$ cat config.mk
export PLATFORM = ihp-sg13g2
export DESIGN_NAME = uart_tx_arbiter
export DESIGN_NICKNAME = d
export VERILOG_FILES = /design/src/rtl/uart_arb_pkg.sv /design/src/rtl/uart_tx_arbiter_rr_pick.sv /design/src/rtl/uart_tx_arbiter.sv
export SDC_FILE = /design/constraint.sdc
export NUM_CORES = 1
export LEC_CHECK = 0
export ABC_AREA = 1
export BUFFER_PORTS_ARGS = -buffer_cell sg13g2_buf_2
export CORE_ASPECT_RATIO = 1.75
export CORE_MARGIN = 17
export CORE_UTILIZATION = 35
export DETAILED_ROUTE_END_ITERATION = 12
export GPL_TIMING_DRIVEN = 0
export PLACE_DENSITY_LB_ADDON = 0.3
export SETUP_SLACK_MARGIN = 0.5
export SKIP_LAST_GASP = 1
export SYNTH_ARGS = -nofsm -noshare
export SYNTH_HDL_FRONTEND = slang
export SYNTH_SLANG_ARGS = --single-unit
$ cat constraint.sdc
create_clock -name clk -period 4.3 [get_ports clk]
set_input_delay 0.86 -clock clk [delete_from_list [all_inputs] [get_ports clk]]
set_output_delay 0.86 -clock clk [all_outputs]
set_load 0.02 [all_outputs]
$ cat src/rtl/uart_arb_pkg.sv
// Shared definitions for the UART transmit arbiter.
//   arb_state_t      : FSM state encoding (TAG_LOAD only reachable with UART_TX_ARB_TAG_EN)
//   clog2()          : index width helper, never returns less than 1
//   TAG_BASE_DEFAULT : default base value for source tag bytes
//   TMO_W            : width of the start-timeout counter
package uart_arb_pkg;

   typedef enum logic [2:0] {
      IDLE       = 3'd0,
      LOAD       = 3'd1,
      WAIT_START = 3'd2,
      WAIT_DONE  = 3'd3,
      TAG_LOAD   = 3'd4
   } arb_state_t;

   localparam logic [7:0] TAG_BASE_DEFAULT = 8'hF0;
   localparam int         TMO_W            = 5;

   function automatic int clog2(input int n);
      int w;
      w = 1;
      while ((1 << w) < n) w++;
      return w;
   endfunction

endpackage

$ cat src/rtl/uart_tx_arbiter_rr_pick.sv
// Combinational rotating-priority picker.
//   valid     : request vector
//   ptr       : index of the last winner; search starts at ptr+1 and wraps
//   grant     : one-hot winner (all zero when nothing is valid)
//   idx       : binary index of the winner
//   any_valid : at least one request is valid
module rr_pick
   import uart_arb_pkg::*;
#(
   parameter int NUM_REQ = 4,
   parameter int ID_W    = clog2(NUM_REQ)
) (
   input  logic [NUM_REQ-1:0] valid,
   input  logic [ID_W-1:0]    ptr,
   output logic [NUM_REQ-1:0] grant,
   output logic [ID_W-1:0]    idx,
   output logic               any_valid
);

   // Outer loop walks the priority order ptr+1, ptr+2, ... ; the first
   // valid requester met in that order wins.
   always_comb begin
      grant     = '0;
      idx       = '0;
      any_valid = 1'b0;
      for (int k = 1; k <= NUM_REQ; k++) begin
         for (int i = 0; i < NUM_REQ; i++) begin
            if (!any_valid && valid[i] && (i == (int'(ptr) + k) % NUM_REQ)) begin
               any_valid = 1'b1;
               grant[i]  = 1'b1;
               idx       = ID_W'(i);
            end
         end
      end
   end

endmodule

$ cat src/rtl/uart_tx_arbiter.sv
// Round-robin arbiter sharing one UART transmitter among NUM_REQ byte
// producers, one byte per grant.
//   clk, rst             : clock and synchronous active-high reset
//   req_valid/req_data   : per-requester byte offer (requester i on bits [8i+7:8i])
//   req_ready            : one-cycle accept, at most one bit high
//   uart_transmit        : one-cycle transmit pulse to the UART
//   uart_tx_byte         : byte to the UART, stable until the byte completes
//   uart_is_transmitting : UART busy flag
//   grant_id             : index of the last accepted requester
//   busy                 : FSM not in IDLE
// Optional macro UART_TX_ARB_TAG_EN: precede a byte with tag TAG_BASE+g
// whenever the source changes (and on the first grant after reset).
module uart_tx_arbiter
   import uart_arb_pkg::*;
#(
   parameter int         NUM_REQ       = 4,
   parameter int         START_TIMEOUT = 16,
   parameter logic [7:0] TAG_BASE      = TAG_BASE_DEFAULT
) (
   input  logic                        clk,
   input  logic                        rst,
   input  logic [NUM_REQ-1:0]          req_valid,
   input  logic [NUM_REQ*8-1:0]        req_data,
   output logic [NUM_REQ-1:0]          req_ready,
   output logic                        uart_transmit,
   output logic [7:0]                  uart_tx_byte,
   input  logic                        uart_is_transmitting,
   output logic [clog2(NUM_REQ)-1:0]   grant_id,
   output logic                        busy
);

   localparam int               ID_W     = clog2(NUM_REQ);
   localparam logic [TMO_W-1:0] TMO_LAST = TMO_W'(START_TIMEOUT - 1);

   arb_state_t          state, state_nxt;
   logic [ID_W-1:0]     rr_ptr;
   logic [NUM_REQ-1:0]  pick_grant;
   logic [ID_W-1:0]     pick_idx;
   logic                pick_any;
   logic                take;
   logic [7:0]          sel_byte;
   logic [TMO_W-1:0]    tmo_cnt;
   logic                tag_phase;
   logic                need_tag;

   rr_pick #(
      .NUM_REQ (NUM_REQ),
      .ID_W    (ID_W)
   ) u_pick (
      .valid     (req_valid),
      .ptr       (rr_ptr),
      .grant     (pick_grant),
      .idx       (pick_idx),
      .any_valid (pick_any)
   );

   always_comb begin
      sel_byte = 8'h00;
      for (int i = 0; i < NUM_REQ; i++)
         if (pick_grant[i]) sel_byte = req_data[8*i +: 8];
   end

   always_ff @(posedge clk) begin
      if (rst) state <= IDLE;
      else     state <= state_nxt;
   end

   // Ready is gated by rst so no handshake can complete in a reset cycle.
   always_comb begin
      state_nxt     = state;
      take          = 1'b0;
      uart_transmit = 1'b0;
      case (state)
         IDLE: begin
            if (pick_any && !uart_is_transmitting && !rst) begin
               take      = 1'b1;
               state_nxt = need_tag ? TAG_LOAD : LOAD;
            end
         end
         LOAD, TAG_LOAD: begin
            uart_transmit = 1'b1;
            state_nxt     = WAIT_START;
         end
         WAIT_START: begin
            if (uart_is_transmitting)  state_nxt = WAIT_DONE;
            else if (tmo_cnt == TMO_LAST) state_nxt = tag_phase ? TAG_LOAD : LOAD;
         end
         WAIT_DONE: begin
            if (!uart_is_transmitting) state_nxt = tag_phase ? LOAD : IDLE;
         end
         default: state_nxt = IDLE;
      endcase
   end

   assign req_ready = take ? pick_grant : '0;
   assign busy      = (state != IDLE);

`ifdef UART_TX_ARB_TAG_EN
   logic            src_seen;
   logic [ID_W-1:0] last_src;
   logic [7:0]      data_hold;

   assign need_tag = !src_seen || (pick_idx != last_src);

   // tag_phase marks that the byte in flight is a tag and the held data
   // byte still has to follow without re-arbitration.
   always_ff @(posedge clk) begin
      if (rst) begin
         tag_phase <= 1'b0;
         src_seen  <= 1'b0;
         last_src  <= '0;
      end else if (take) begin
         tag_phase <= need_tag;
         src_seen  <= 1'b1;
         last_src  <= pick_idx;
      end else if (state == WAIT_DONE && !uart_is_transmitting) begin
         tag_phase <= 1'b0;
      end
   end

   always_ff @(posedge clk) begin
      if (take) data_hold <= sel_byte;
   end
`else
   logic unused_tag_base;
   assign tag_phase       = 1'b0;
   assign need_tag        = 1'b0;
   assign unused_tag_base = ^TAG_BASE;
`endif

   always_ff @(posedge clk) begin
      if (rst) begin
         uart_tx_byte <= 8'h00;
         grant_id     <= '0;
         rr_ptr       <= ID_W'(NUM_REQ - 1);
         tmo_cnt      <= '0;
      end else begin
         if (take) begin
            grant_id <= pick_idx;
            rr_ptr   <= pick_idx;
`ifdef UART_TX_ARB_TAG_EN
            uart_tx_byte <= need_tag ? (TAG_BASE + 8'(pick_idx)) : sel_byte;
         end else if (tag_phase && state == WAIT_DONE && !uart_is_transmitting) begin
            uart_tx_byte <= data_hold;
`else
            uart_tx_byte <= sel_byte;
`endif
         end
         // Counter restarts on every pulse, so a re-pulse gets a full window.
         if (uart_transmit)            tmo_cnt <= '0;
         else if (state == WAIT_START) tmo_cnt <= tmo_cnt + TMO_W'(1);
      end
   end

endmodule

$ cat ihp-sg13g2_excerpts/config.mk
# Excerpt of ihp-sg13g2/config.mk
# A value set with ?= is a default, which the design's own settings replace.
export DONT_USE_CELLS += \
sg13g2_lgcp_1 \
sg13g2_sighold \
sg13g2_slgcp_1 \
sg13g2_dfrbp_2
export MIN_ROUTING_LAYER    ?= Metal2
export MAX_ROUTING_LAYER    ?= Metal5
$ cat ihp-sg13g2_excerpts/tech.lef
# Excerpt of ihp-sg13g2/lef/sg13g2_tech.lef
LAYER Metal2
  TYPE ROUTING ;
  DIRECTION VERTICAL ;
  PITCH 0.48 ;
  WIDTH 0.20 ;
END Metal2
LAYER Metal3
  TYPE ROUTING ;
  DIRECTION HORIZONTAL ;
  PITCH 0.42 ;
  WIDTH 0.20 ;
END Metal3
LAYER Metal4
  TYPE ROUTING ;
  DIRECTION VERTICAL ;
  PITCH 0.48 ;
  WIDTH 0.20 ;
END Metal4
LAYER Metal5
  TYPE ROUTING ;
  DIRECTION HORIZONTAL ;
  PITCH 0.42 ;
  WIDTH 0.20 ;
END Metal5
# Excerpt of ihp-sg13g2/lef/sg13g2_stdcell.lef
SITE CoreSite
  CLASS CORE ;
  SIZE 0.48 BY 3.78 ;
END CoreSite
$ cat ihp-sg13g2_excerpts/setRC.tcl
# Excerpt of ihp-sg13g2/setRC.tcl
# Resistance in kohm and capacitance in pF, per um of wire. Final timing uses extracted values instead.
set_layer_rc -layer Metal2 -resistance 2.53519E-03 -capacitance 1.69121E-04
set_layer_rc -layer Metal3 -resistance 1.54329E-03 -capacitance 1.82832E-04
set_layer_rc -layer Metal4 -resistance 6.31424E-04 -capacitance 1.66454E-04
set_layer_rc -layer Metal5 -resistance 6.84051E-04 -capacitance 8.57431E-05
set_wire_rc -signal -resistance 2.07259E-03 -capacitance 1.73072E-04
set_wire_rc -clock -resistance 2.48603E-03 -capacitance 1.44812E-04
$ cat ihp-sg13g2_excerpts/cells.lib
/* An excerpt, not the whole library; the values are those that the flow read. It holds, for a
   selection of cell families, the type with the most instances after synthesis of run 1. It also
   covers part of the worst setup path after layout of run 1. Delay tables are given for some arcs
   of that path. Other cells, attributes and tables are omitted. */
/* ihp-sg13g2/lib/sg13g2_stdcell_typ_1p20V_25C.lib */
library (sg13g2_stdcell_typ_1p20V_25C) {
  delay_model : table_lookup;
  capacitive_load_unit (1,pf);
  leakage_power_unit : "1pW";
  time_unit : "1ns";
  voltage_unit : "1V";
  nom_temperature : 25;
  nom_voltage : 1.2;
  operating_conditions (sg13g2_stdcell_typ_1p20V_25C) {
    process : 1;
    temperature : 25;
    voltage : 1.2;
  }
  lu_table_template (TIMING_DELAY_7x7ds1) {
    variable_1 : input_net_transition;
    variable_2 : total_output_net_capacitance;
  }
  cell (sg13g2_a21oi_1) {
    area : 9.072;
    cell_leakage_power : 114.477;
    pin (Y) {
      direction : "output";
      function : "!((A1*A2)+B1)";
      max_capacitance : 0.3;
    }
    pin (A1) {
      direction : "input";
      capacitance : 0.00301392;
      rise_capacitance : 0.00298592;
      fall_capacitance : 0.00304192;
    }
    pin (A2) {
      direction : "input";
      capacitance : 0.00304949;
      rise_capacitance : 0.00309582;
      fall_capacitance : 0.00300316;
    }
    pin (B1) {
      direction : "input";
      capacitance : 0.00287829;
      rise_capacitance : 0.0029488;
      fall_capacitance : 0.00280779;
    }
  }
  cell (sg13g2_buf_16) {
    area : 45.36;
    pin (X) {
      direction : "output";
      function : "A";
      max_capacitance : 4.8;
      timing () {
        related_pin : "A";
        timing_sense : positive_unate;
        timing_type : combinational;
        cell_rise (TIMING_DELAY_7x7ds1) {
          index_1 ("0.0186, 0.0966, 0.174, 0.3294, 0.6408, 1.263, 2.5074");
          index_2 ("0.001, 0.3744, 0.624, 1.0368, 1.728, 2.88, 4.8");
          values ( \
            "0.0559696, 0.129942, 0.174003, 0.246122, 0.366899, 0.567565, 0.901839", \
            "0.09361, 0.168776, 0.212744, 0.284899, 0.405533, 0.606663, 0.940961", \
            "0.118026, 0.195208, 0.238981, 0.311206, 0.431669, 0.632459, 0.966917", \
            "0.153532, 0.234971, 0.278392, 0.350112, 0.470125, 0.670778, 1.00496", \
            "0.20233, 0.294003, 0.336776, 0.408536, 0.527923, 0.72739, 1.06152", \
            "0.267844, 0.375442, 0.419163, 0.490642, 0.60992, 0.808407, 1.14129", \
            "0.357741, 0.487835, 0.534002, 0.609052, 0.728364, 0.926306, 1.25873" \
          );
        }
      }
    }
    pin (A) {
      direction : "input";
      capacitance : 0.0170499;
      rise_capacitance : 0.0173358;
      fall_capacitance : 0.016764;
    }
  }
  cell (sg13g2_inv_1) {
    area : 5.4432;
    cell_leakage_power : 63.0032;
    pin (Y) {
      direction : "output";
      function : "!(A)";
      max_capacitance : 0.3;
    }
    pin (A) {
      direction : "input";
      capacitance : 0.00286745;
      rise_capacitance : 0.0029192;
      fall_capacitance : 0.00281571;
    }
  }
  cell (sg13g2_nand2_1) {
    area : 7.2576;
    cell_leakage_power : 81.2456;
    pin (Y) {
      direction : "output";
      function : "!(A*B)";
      max_capacitance : 0.3;
    }
    pin (A) {
      direction : "input";
      capacitance : 0.00288593;
      rise_capacitance : 0.00292764;
      fall_capacitance : 0.00284422;
    }
    pin (B) {
      direction : "input";
      capacitance : 0.00297812;
      rise_capacitance : 0.00309603;
      fall_capacitance : 0.0028602;
    }
  }
  cell (sg13g2_nand2_2) {
    area : 10.8864;
    pin (Y) {
      direction : "output";
      function : "!(A*B)";
      max_capacitance : 0.6;
      timing () {
        related_pin : "B";
        timing_sense : negative_unate;
        timing_type : combinational;
        cell_fall (TIMING_DELAY_7x7ds1) {
          index_1 ("0.0186, 0.0966, 0.174, 0.3294, 0.6408, 1.263, 2.5074");
          index_2 ("0.001, 0.0468, 0.078, 0.1296, 0.216, 0.36, 0.6");
          values ( \
            "0.0335398, 0.133185, 0.199677, 0.309473, 0.493418, 0.799786, 1.31017", \
            "0.0573555, 0.170153, 0.237361, 0.347459, 0.53152, 0.838136, 1.34871", \
            "0.0707263, 0.201703, 0.271956, 0.383336, 0.567648, 0.874229, 1.38559", \
            "0.0874377, 0.253501, 0.332187, 0.450887, 0.638709, 0.946017, 1.45676", \
            "0.109149, 0.33448, 0.431088, 0.567201, 0.771483, 1.08904, 1.60204", \
            "0.141235, 0.454795, 0.580609, 0.752435, 0.993675, 1.34648, 1.8855", \
            "0.190172, 0.620193, 0.797667, 1.02807, 1.33693, 1.76615, 2.37824" \
          );
        }
      }
    }
    pin (A) {
      direction : "input";
      capacitance : 0.00559162;
      rise_capacitance : 0.00568422;
      fall_capacitance : 0.00549903;
    }
    pin (B) {
      direction : "input";
      capacitance : 0.00571313;
      rise_capacitance : 0.00595231;
      fall_capacitance : 0.00547395;
    }
  }
  cell (sg13g2_nor2_2) {
    area : 10.8864;
    pin (Y) {
      direction : "output";
      function : "!(A+B)";
      max_capacitance : 0.3;
      timing () {
        related_pin : "A";
        timing_sense : negative_unate;
        timing_type : combinational;
        cell_rise (TIMING_DELAY_7x7ds1) {
          index_1 ("0.0186, 0.0966, 0.174, 0.3294, 0.6408, 1.263, 2.5074");
          index_2 ("0.001, 0.0234, 0.039, 0.0648, 0.108, 0.18, 0.3");
          values ( \
            "0.0393946, 0.106203, 0.15156, 0.226241, 0.351065, 0.55913, 0.905332", \
            "0.0627281, 0.136898, 0.183051, 0.258155, 0.383367, 0.591488, 0.938075", \
            "0.0745904, 0.16073, 0.209575, 0.286174, 0.411712, 0.620061, 0.966714", \
            "0.0886413, 0.198483, 0.254663, 0.338018, 0.468399, 0.678387, 1.02547", \
            "0.103554, 0.253653, 0.325128, 0.424193, 0.570256, 0.792368, 1.14477", \
            "0.12346, 0.326083, 0.422011, 0.551189, 0.728166, 0.984079, 1.36435", \
            "0.151259, 0.4223, 0.551574, 0.725507, 0.961217, 1.27751, 1.72753" \
          );
        }
      }
    }
    pin (A) {
      direction : "input";
      capacitance : 0.00580332;
      rise_capacitance : 0.0057576;
      fall_capacitance : 0.00584904;
    }
    pin (B) {
      direction : "input";
      capacitance : 0.00560432;
      rise_capacitance : 0.00575112;
      fall_capacitance : 0.00545751;
    }
  }
}
==> The excerpt's cells in the synthesized netlist of run 1 <==
{ "synth_cells_by_type": {"columns": ["cell", "count", "total_area_um2"], "rows": [
  ["a21oi_1", 30, 272.2],
  ["nand2_1", 29, 210.5],
  ["inv_1", 28, 152.4],
  ["nand2_2", 6, 65.3],
  ["nor2_2", 3, 32.7],
  ["buf_16", 2, 90.7],
  ["types not in the excerpt (20)", 114, 1810.7],
  ["all cells", 212, 2634.5]
]} }

==> Slew, load and delay along the final worst setup path of run 1 <==
Extracted parasitics: loads include the wires, and delays are computed at the effective capacitance, not at the whole load.
{ "layout_launch": {"path_type": "input port to output port", "port_arrival_ns": 0.8600} }
{ "layout_arcs": {"columns": ["cell", "pins", "edge_in_out", "wire_delay_in_ns", "input_slew_ns", "fanout", "load_cap_pF", "cell_delay_ns", "out_arrival_ns"], "rows": [
  ["buf_2", "A->X", "fall->fall", 0.0000, 0.0001, 6, 0.0292, 0.0898, 0.9499],
  ["nand3_1", "C->Y", "fall->rise", 0.0004, 0.0561, 2, 0.0127, 0.0830, 1.0333],
  ["nand2_2", "B->Y", "rise->fall", 0.0000, 0.0845, 1, 0.0081, 0.0709, 1.1042],
  ["nor2_2", "A->Y", "fall->rise", 0.0001, 0.0415, 4, 0.0145, 0.0877, 1.1920],
  ["nand4_1", "A->Y", "rise->fall", 0.0001, 0.0782, 2, 0.0106, 0.1565, 1.3485],
  ["nor3_2", "C->Y", "fall->rise", 0.0001, 0.1514, 2, 0.0077, 0.1126, 1.4612],
  ["nand4_1", "A->Y", "rise->fall", 0.0001, 0.1012, 2, 0.0118, 0.1745, 1.6358],
  ["nor3_2", "C->Y", "fall->rise", 0.0001, 0.1652, 3, 0.0139, 0.1464, 1.7823],
  ["nand3_1", "A->Y", "rise->fall", 0.0003, 0.1357, 2, 0.0122, 0.1564, 1.9390],
  ["nand3_1", "A->Y", "fall->rise", 0.0003, 0.1347, 1, 0.0104, 0.0946, 2.0339],
  ["buf_8", "A->X", "rise->rise", 0.0001, 0.0741, 7, 0.0428, 0.0991, 2.1331],
  ["buf_16", "A->X", "rise->rise", 0.0002, 0.0355, 3, 0.0149, 0.0669, 2.2002],
  ["buf_1", "A->X", "rise->rise", 0.0001, 0.0185, 8, 0.0389, 0.1582, 2.3585],
  ["a21oi_1", "B1->Y", "rise->fall", 0.0008, 0.1636, 1, 0.0046, 0.0697, 2.4290],
  ["buf_2", "A->X", "fall->fall", 0.0000, 0.0689, 1, 0.0245, 0.1162, 2.5452]
]} }
{ "layout_path_end": {"t_arrival_ns": 2.5456, "required_ns": 3.4400, "slack_ns": 0.8944} }

==> results_dict.tcl, run 1 <==
set metrics [dict create \
    final-hold-violation-count 0 \
    nNetsFinal 340 \
    core_um2 7160 \
    period_needed_ns 3.41 \
    slew_viol_final 0 \
    setup_viol 0 \
    synth_cells 212 \
    power_density_nw_per_um2 150 \
    numCtsBuffers 5 \
    path_common_cell "nand3_1" \
    ff_latch_area_um2 931 \
    critical_path_class "in -> out" \
    num_vias 1585 \
    drv_fanout 0 \
    dieHeight_um 149 \
    r2r_end "uart_tx_byte[4]" \
    dpl.hpwl_um 5180 \
    die_x_um 99.6 \
    routedWlPerCell_um 20.2 \
    port_buffers 54 \
    drtIter0Drc 70 \
    worst_pin_slew_ns 0.257 \
    synthDistinctLibCells 26 \
    grt_max_degree 9 \
    peakVddDrop_mv 1.58 \
    syn_area_um2 2630 \
    postCtsSetupRepairBufs 0 \
    post_cts_resized 0 \
    slowest_stage "nand4_1" \
    critPathArrivalTime_ns 2.55 \
    rsz0062_at_grt "false" \
    fin_crit_sh 0.792 \
    r2r-start "rr_ptr[1]" \
    initial_core_util 0.368 \
    cts.path.max_buffers 2 \
    synth-seq-cells 19 \
    via_per_inst 5.28 \
    grt_pass1_wl_um 9730 \
    nFillCells 485 \
    hold_depth 2 \
    antenna_cells 0 \
    skew_ns 0.00276 \
    n_tap_cell 0 \
    cp_max_fo 8 \
    p_total_uw 510 \
    io_pins 55 \
    area_growth_pct 29.3 \
    cts-root-buf "buf_4" \
    antenna_found_initial 0 \
    synth_warnings 1 \
    slew_headroom 0.897 \
    drive_gt1_frac 0.260 \
    crit_chain "buf_2 > nand3_1 > nand2_2 > nor2_2 > nand4_1 > nor3_2 > nand4_1 > nor3_2 > nand3_1 > nand3_1 > buf_8 > buf_16 > buf_1 > a21oi_1 > buf_2" \
    drt_drc_violations_left 0 \
    clkLatencyLatePin_ns 0.18 \
    clk_pin_slew_ns 0.04 \
    ff2ff_setup_slack_ns 2.08 \
    reg2reg_depth 17 \
    startpoint_type "input pin" \
    rows 29 \
    slowest_delay_ns 0.17 \
    cts_tree "built" \
    syn_area_per_cell_um2 12.4 \
    drt_wl_total_um 6060 \
    ant_nets 0 \
    timing.setup.tns_ns 0 \
    status "finished clean" \
    timing.fmax_mhz 294 \
    grt_pass1_vias 1615 \
    grtUsageTotal 0.0602 \
    crit_required_ns 3.44 \
    ctsHoldBuffers 0 \
    cts_sinks 19 \
    seq_area_frac_synth 0.353 \
    dieArea_um2 14800 \
    min_from "grant_id[1]" \
    firstDrtPassIters 4 \
    multi_input_area_um2 1380 \
    maxCapViolCount 0 \
    cts_htree_levels 2 \
    gp_congestion 0.545 \
    gr-total-overflow 0 \
    p_leak_uw 0.243 \
    cp-end-kind "output pin" \
    hold_end "grant_id[1]" \
    min_path_type "reg -> reg" \
]
==> kinds of logic (layout without fill, tap and decap cells) <==
kind of cell	after synthesis	after routing	share of synthesized area
compound gates	46	46	0.163
flops	19	19	0.353
other cells	1	19	0.00275
xor+xnor	1	1	0.00551
simple gates	108	108	0.353
buf+inv	37	107	0.122
==> worst max-delay path, delay by kind of cell <==
family                 cells  cell delay, ns
AND/OR/NAND/NOR            9            1.08
buffers and inverters      5            0.54
AO/OA/AOI/OAI              1            0.07
==> metal layers <==
| layer | track usage | routed length (um) | share of wire |
|---|---|---|---|
| Metal5 | 0 | 0 | 0 |
| Metal4 | 0 | 122 | 0.020 |
| Metal2 | 0.165 | 3610 | 0.60 |
| Metal3 | 0.0844 | 2330 | 0.38 |
==> power breakdown <==
part	switching, uW	internal [uW]
sequential	9.32	262
combinational	91.5	66.0
clock	37.8	43.4
total	139	371
==> cell usage after synthesis <==
master / number / area (um2)
and3_1: 3 / 38.1
dfrbpq_1: 19 / 931
inv_1: 28 / 152
buf_16: 2 / 90.7
nand2_2: 6 / 65.3
nor2_2: 3 / 32.7
nand4_1: 2 / 21.8
tiehi: 1 / 7.26
nand2b_1: 3 / 27.2
buf_4: 1 / 14.5
inv_2: 1 / 7.26
nor2_1: 23 / 167
a21oi_1: 30 / 272
nor2b_1: 5 / 45.4
a22oi_1: 1 / 10.8
xor2_1: 1 / 14.5
buf_1: 3 / 21.8
nor3_1: 17 / 154
buf_8: 1 / 23.6
nand3_1: 14 / 127
o21ai_1: 13 / 118
inv_4: 1 / 10.9
nand2_1: 29 / 210
and2_1: 1 / 9.07
nor3_2: 2 / 32.7
a21oi_2: 2 / 29.0
==> flip-flops by register name, indices dropped and copies added (netlist names) <==
register and cells:
uart_tx_byte 8, grant_id 2, rr_ptr 2, tmo_cnt 5, state 2
==> worst max path at each step <==
stage	start	end	slack [ns]
floorplan	req_valid[0]	req_ready[3]	1.46
global placement	req_valid[0]	req_ready[0]	1.10
detailed placement	req_valid[0]	req_ready[0]	0.88
CTS	req_valid[0]	req_ready[0]	0.88
global route	req_valid[0]	req_ready[0]	0.73
finish	req_valid[0]	req_ready[0]	0.89
==> cell type report <==
type	count	area share
multi-input cells	155	0.404
inverters	30	0.0501
clock inverters	1	0.00160
tie cells	19	0.0405
repair buffers	64	0.165
clock buffers	5	0.0213
plain buffers	7	0.0442
flip-flops and latches	19	0.273
==> through the flow <==
step | cells | hold WS, ns | util | worst slack (ns) | instance area, um2
after floorplan | 230 | 0.285 | - | 1.46 | 2770
after global placement | 284 | 0.295 | 0.455 | 1.10 | 3260
after detailed placement | 294 | 0.297 | 0.465 | 0.879 | 3330
after CTS | 300 | 0.310 | 0.476 | 0.879 | 3410
after global routing | 300 | 0.320 | 0.476 | 0.732 | 3410
final | 300 | 0.305 | 0.476 | 0.894 | 3410
==> cells in the final DEF, fill, tap and decap left out, drive strengths merged <==
master   n
and2     1
nand2b   3
dfrbpq  19
inv     31
a22oi    1
nor3    19
tiehi   19
nand2   35
nand3   14
xor2     1
and3     3
nor2b    5
nor2    26
nand4    2
buf     76
o21ai   13
a21oi   32
(Power assumes the default switching activity.)
==> run 2: changes to the inputs <==
--- a/config.mk
+++ b/config.mk
@@ -5,9 +5,8 @@
 export SDC_FILE = /design/constraint.sdc
 export NUM_CORES = 1
 export LEC_CHECK = 0
-export ABC_AREA = 1
+export ABC_AREA = 0
 export BUFFER_PORTS_ARGS = -buffer_cell sg13g2_buf_2
-export CORE_ASPECT_RATIO = 1.75
 export CORE_MARGIN = 17
 export CORE_UTILIZATION = 35
 export DETAILED_ROUTE_END_ITERATION = 12
==> constraint.sdc (replaced) <==
create_clock -name clk -period 3.5 [get_ports clk]
set_input_delay 0.7 -clock clk [delete_from_list [all_inputs] [get_ports clk]]
set_output_delay 0.7 -clock clk [all_outputs]
set_load 0.02 [all_outputs]
==> run 2 against run 1 <==
Critical path depth down 8. Non-clock buffer count is 1 higher. Power shrank 0.57%. Register-to-register slack gained 0.02 ns. Flip-flop and latch count stayed put. Area after synthesis down 18%.
==> results_dict.tcl, run 2 <==
set metrics [dict create \
    critPathArrivalTime_ns 1.78 \
    biggestRegsByFlops "uart_tx_byte x8, tmo_cnt x5" \
    largest_reg_flops 8 \
    firstDrtPassIters 5 \
    dpl.hpwl_um 4540 \
    dieArea_um2 12700 \
    via_per_inst 5.66 \
    ant_nets 0 \
    grt_max_degree 9 \
    nFillCells 362 \
    core_um2 5910 \
    clkLatencyLatePin_ns 0.19 \
    clk_pin_slew_ns 0.04 \
    slowest_delay_ns 0.32 \
    io_pins 55 \
    synth_warnings 1 \
    postLayoutCellArea_um2 2940 \
    worst-path-buf-inv 5 \
    p_total_uw 507 \
    gr-total-overflow 0 \
    min_path_type "reg -> reg" \
    peakVddDrop_mv 2.38 \
    final_common_cell "buf_2" \
    holdWs_ns 0.339 \
    drt_wl_total_um 5580 \
    syn_area_per_cell_um2 15.0 \
    placed_cell_area_um2 2860 \
    status "finished clean" \
    nNetsFinal 273 \
    antenna_cells 0 \
    drtIter0Drc 90 \
    post_cts_resized 0 \
    regMostFlops "uart_tx_byte" \
    netlist_top_cells_area "dfrbpq_1 (43%), o21ai_1 (8.8%), a221oi_1 (7.4%)" \
    dieHeight_um 113 \
    cts-root-buf "buf_4" \
    area_growth_pct 35.5 \
    grt_pass1_vias 1433 \
    setup_viol 0 \
    timing.final.ws_setup_ns 1.02 \
    num_vias 1319 \
    pre_cts_slack_ns 1.01 \
    cts_tree "built" \
    numCtsBuffers 5 \
    grt_pass1_wl_um 9090 \
    rsz0062_at_grt "false" \
    crit_required_ns 2.80 \
    synthFlopType "dfrbpq_1" \
    hold_end "uart_tx_byte[3]" \
    ctsHoldBuffers 0 \
    drv_fanout 0 \
    port_buffers 53 \
    postCtsSetupRepairBufs 0 \
    synth_top_area_frac 0.429 \
    slowest_stage "nor4_2" \
    period_needed_ns 2.48 \
    rows 20 \
    maxCapViolCount 0 \
    crit_family "buffers and inverters" \
    routedWlPerCell_um 23.9 \
    startpoint_type "input pin" \
    skew_ns 0.00572 \
    synthDistinctLibCells 25 \
    drive_gt1_frac 0.292 \
    initial_core_util 0.367 \
    power_density_nw_per_um2 172 \
    reg2reg_depth 8 \
    startpoint "rst" \
    final-hold-violation-count 0 \
    cp-end-kind "output pin" \
    ff2ff_setup_slack_ns 2.10 \
    drt_drc_violations_left 0 \
    synth_cells 145 \
    hold_depth 2 \
    antenna_found_initial 0 \
    slew_viol_final 0 \
    gp_congestion 0.593 \
    p_leak_uw 0.199 \
    syn_area_um2 2170 \
    synth-seq-cells 19 \
    post-synth-top-count-cell "o21ai_1" \
    seq_area_frac_synth 0.429 \
    fin_crit_sh 0.710 \
    timing.setup.tns_ns 0 \
    grtUsageTotal 0.0656 \
    final_cell_mix "buf_2 (56), o21ai_1 (21), dfrbpq_1 (19), tiehi (19), a21oi_1 (14)" \
    cp_max_fo 8 \
    worst_pin_slew_ns 0.355 \
    synth_common_cells "o21ai_1 (21), dfrbpq_1 (19), a21oi_1 (14)" \
    r2r-start "rr_ptr[1]" \
    die_x_um 113 \
    n_tap_cell 0 \
    timing.fmax_mhz 402 \
    crit_chain "buf_2 > buf_1 > nor4_2 > buf_8 > buf_1 > and2_1 > buf_2" \
    cts.path.max_buffers 2 \
    cts_sinks 19 \
    critical_path_class "in -> out" \
    r2r_end "rr_ptr[1]" \
    synth_top_area_cell "dfrbpq_1" \
    slew_headroom 0.859 \
    cts_htree_levels 2 \
    min_from "uart_tx_byte[3]" \
]
run 2: cell count changes in the layout (fill, tap and decap cells not counted), sizes merged, moves of 8 or more:
cell	previous run	this run
nand2	35	5
inv	31	10
a21oi	32	14
nor2	26	13
nor3	19	7
a221oi	0	11
nand3	14	3
a22oi	1	10
o21ai	13	21
run 2: logic make-up (layout without fill, tap and decap cells):
group / count (synthesis) / after routing / share of synthesized area
other: 1 / 19 / 0.00335
flip-flops: 19 / 19 / 0.429
AO/OA/AOI/OAI: 58 / 58 / 0.282
AND/OR/NAND/NOR: 50 / 50 / 0.212
buffers and inverters: 17 / 87 / 0.0744
run 2: area by class of cell:
cell class,instances,area [um2],area share
clock buffers,5,72.6,0.0247
multi-input cells,108,1070,0.364
repair buffers,64,561,0.191
clock inverters,1,5.44,0.00185
inverters,9,49.0,0.0167
tie cells,19,138,0.0469
plain buffers,8,112,0.0383
flip-flops and latches,19,931,0.317
run 2: worst min-delay path, stage by stage, from the launching register on:
cell	delay (ns)
dfrbpq_1	0.18
o21ai_1	0.09
a21oi_1	0.04
run 2: how the worst max path moves through the flow:
stage,end,cells past startpoint
floorplan,req_ready[1],4
global placement,req_ready[3],6
detailed placement,req_ready[2],7
CTS,req_ready[2],7
global route,req_ready[0],7
finish,req_ready[2],7
run 2: metal layers:
layer	wire, um	global-route usage	vias up
Metal2	2650	0.154	590
Metal4	95	0	0
Metal1	-	-	710
Metal3	2830	0.113	19
Metal5	0	0	-
run 2: report_power, final:
group	internal (uW)	total (uW)	switching, uW
sequential	307	313	6.21
clock	53.5	107	53.8
combinational	38.0	86.4	48.3
total	398	507	108
run 2: per-stage QoR:
| stage | cells | util |
|---|---|---|
| final | 233 | 0.497 |
| after floorplan | 163 | - |
| after detailed placement | 227 | 0.484 |
| after global placement | 216 | 0.470 |
| after global routing | 233 | 0.497 |
| after CTS | 233 | 0.497 |
==> run 3: changes to the inputs <==
==> constraint.sdc (replaced) <==
create_clock -name clk -period 2.58 [get_ports clk]
set_input_delay 0.516 -clock clk [delete_from_list [all_inputs] [get_ports clk]]
set_output_delay 0.516 -clock clk [all_outputs]
set_load 0.02 [all_outputs]
==> run 3 against run 2 <==
Worst hold slack lost 0.0011 ns. Critical path type unchanged. Sequential power is 36% higher. Cell count increased by 0.43%.
==> results_dict.tcl, run 3 (synthesis results as in run 2) <==
set metrics [dict create \
    utilization 0.501 \
    dieArea_um2 12700 \
    cts_tree "built" \
    clkLatencyLatePin_ns 0.19 \
    seqPwrFrac 0.617 \
    antenna_found_initial 0 \
    rsz0062_at_grt "false" \
    drt_wl_total_um 5590 \
    largest_reg_flops 8 \
    initial_core_util 0.367 \
    crit_required_ns 2.06 \
    p_clk_frac 0.211 \
    cts_htree_levels 2 \
    hold_depth 2 \
    port_buffers 53 \
    rows 20 \
    dieHeight_um 113 \
    critPathArrivalTime_ns 1.47 \
    final-hold-violation-count 0 \
    postLayoutCellArea_um2 2960 \
    timing.setup.tns_ns 0 \
    drt_drc_violations_left 0 \
    cts-root-buf "buf_4" \
    grtUsageTotal 0.0656 \
    regMostFlops "uart_tx_byte" \
    antenna_cells 0 \
    dpl.hpwl_um 4540 \
    numCtsBuffers 5 \
    drv_fanout 0 \
    grt_pass1_vias 1430 \
    r2r-start "rr_ptr[1]" \
    cp_max_fo 8 \
    biggestRegsByFlops "uart_tx_byte x8, tmo_cnt x5" \
    gr-total-overflow 0 \
    die_x_um 113 \
    skew_ns 0.00571 \
    reg2reg_depth 8 \
    hold_end "uart_tx_byte[3]" \
    setup_viol 0 \
    routedWlPerCell_um 23.9 \
    area_growth_pct 36.5 \
    grt_pass1_wl_um 9100 \
    slew_headroom 0.911 \
    drtIter0Drc 99 \
    num_vias 1331 \
    internal-power_uw 541 \
    min_path_type "reg -> reg" \
    ant_nets 0 \
    drive_gt1_frac 0.303 \
    fin_crit_sh 0.769 \
    final_common_cell "buf_2" \
    nNetsFinal 274 \
    placed_cell_area_um2 2860 \
    cp-end-kind "output pin" \
    timing.fmax_mhz 504 \
    swShare 0.214 \
    firstDrtPassIters 4 \
    via_per_inst 5.69 \
    min_from "uart_tx_byte[3]" \
    n_tap_cell 0 \
    gp_congestion 0.593 \
    grt_max_degree 9 \
    dp_cells 227 \
    power.switching_uw 147 \
    period_needed_ns 1.98 \
    peakVddDrop_mv 3.22 \
    status "finished clean" \
    p_leak_uw 0.198 \
    clk_pin_slew_ns 0.04 \
    nFillCells 361 \
    combinationalPowerShare 0.172 \
    io_pins 55 \
    critical_path_class "in -> out" \
    cts_sinks 19 \
    r2r_end "rr_ptr[1]" \
    ff2ff_setup_slack_ns 1.18 \
    maxCapViolCount 0 \
    p_total_uw 689 \
    worst_pin_slew_ns 0.223 \
    startpoint_type "input pin" \
    core_um2 5910 \
    layout.cells.non_filler 234 \
    cts.path.max_buffers 2 \
    final_cell_mix "buf_2 (58), o21ai_1 (21), dfrbpq_1 (19), tiehi (19), a21oi_1 (14)" \
    slew_viol_final 0 \
    power_density_nw_per_um2 233 \
]
-- run 3: changes by cell type in the layout (fill, tap and decap cells not counted), sizes merged --
cell  delta
buf      +1
-- run 3: area by class of cell --
| class | count | area (um2) | area share |
|---|---|---|---|
| plain buffers | 8 | 112 | 0.0380 |
| clock buffers | 5 | 72.6 | 0.0245 |
| clock inverters | 1 | 5.44 | 0.00184 |
| inverters | 9 | 49.0 | 0.0165 |
| multi-input cells | 108 | 1080 | 0.365 |
| flip-flops and latches | 19 | 931 | 0.314 |
| tie cells | 19 | 138 | 0.0466 |
| repair buffers | 65 | 572 | 0.193 |
-- run 3: worst max-delay path by stage --
stage / start / endpoint / slack, ns / cells past startpoint
finish: rst / req_ready[3] / 0.60 / 7
global route: rst / req_ready[3] / 0.52 / 7
detailed placement: rst / req_ready[2] / 0.45 / 7
floorplan: rst / req_ready[1] / 0.84 / 4
CTS: rst / req_ready[3] / 0.53 / 7
global placement: req_valid[1] / req_ready[3] / 0.69 / 6
-- run 3: through the flow --
| stage | hold WS, ns | setup slack [ns] |
|---|---|---|
| floorplan | 0.301 | 0.837 |
| global placement | 0.325 | 0.687 |
| detailed placement | 0.325 | 0.454 |
| CTS | 0.339 | 0.533 |
| global route | 0.356 | 0.518 |
| finish | 0.338 | 0.595 |
-- run 3: timing repair --
action,CTS,global route
endpoints found under the setup margin,4,4
resized for setup,2,1
hold buffers,0,0
endpoints found under the hold margin,0,0
pin swaps,1,0
setup buffers,1,0
-- run 3: power by group through the flow --
stage | clock network (uW) | logic [uW] | registers [uW]
detailed placement | 0 | 116 | 430
global route | 162 | 132 | 426
global placement | 0 | 110 | 429
floorplan | 0 | 57.7 | 434
finish | 146 | 118 | 425
CTS | 147 | 118 | 425
-- run 3: metal layers --
metal,routed length (um),GRT usage,vias up
Metal1,-,-,713
Metal3,2840,0.112,21
Metal5,0,0,-
Metal2,2670,0.155,597
Metal4,80,0,0
-- run 3: critical path: stages --
cell and delay, ns:
buf_2 0.07, buf_2 0.12, or4_2 0.29, buf_8 0.10
buf_2 0.12, nor3_1 0.13, buf_2 0.13
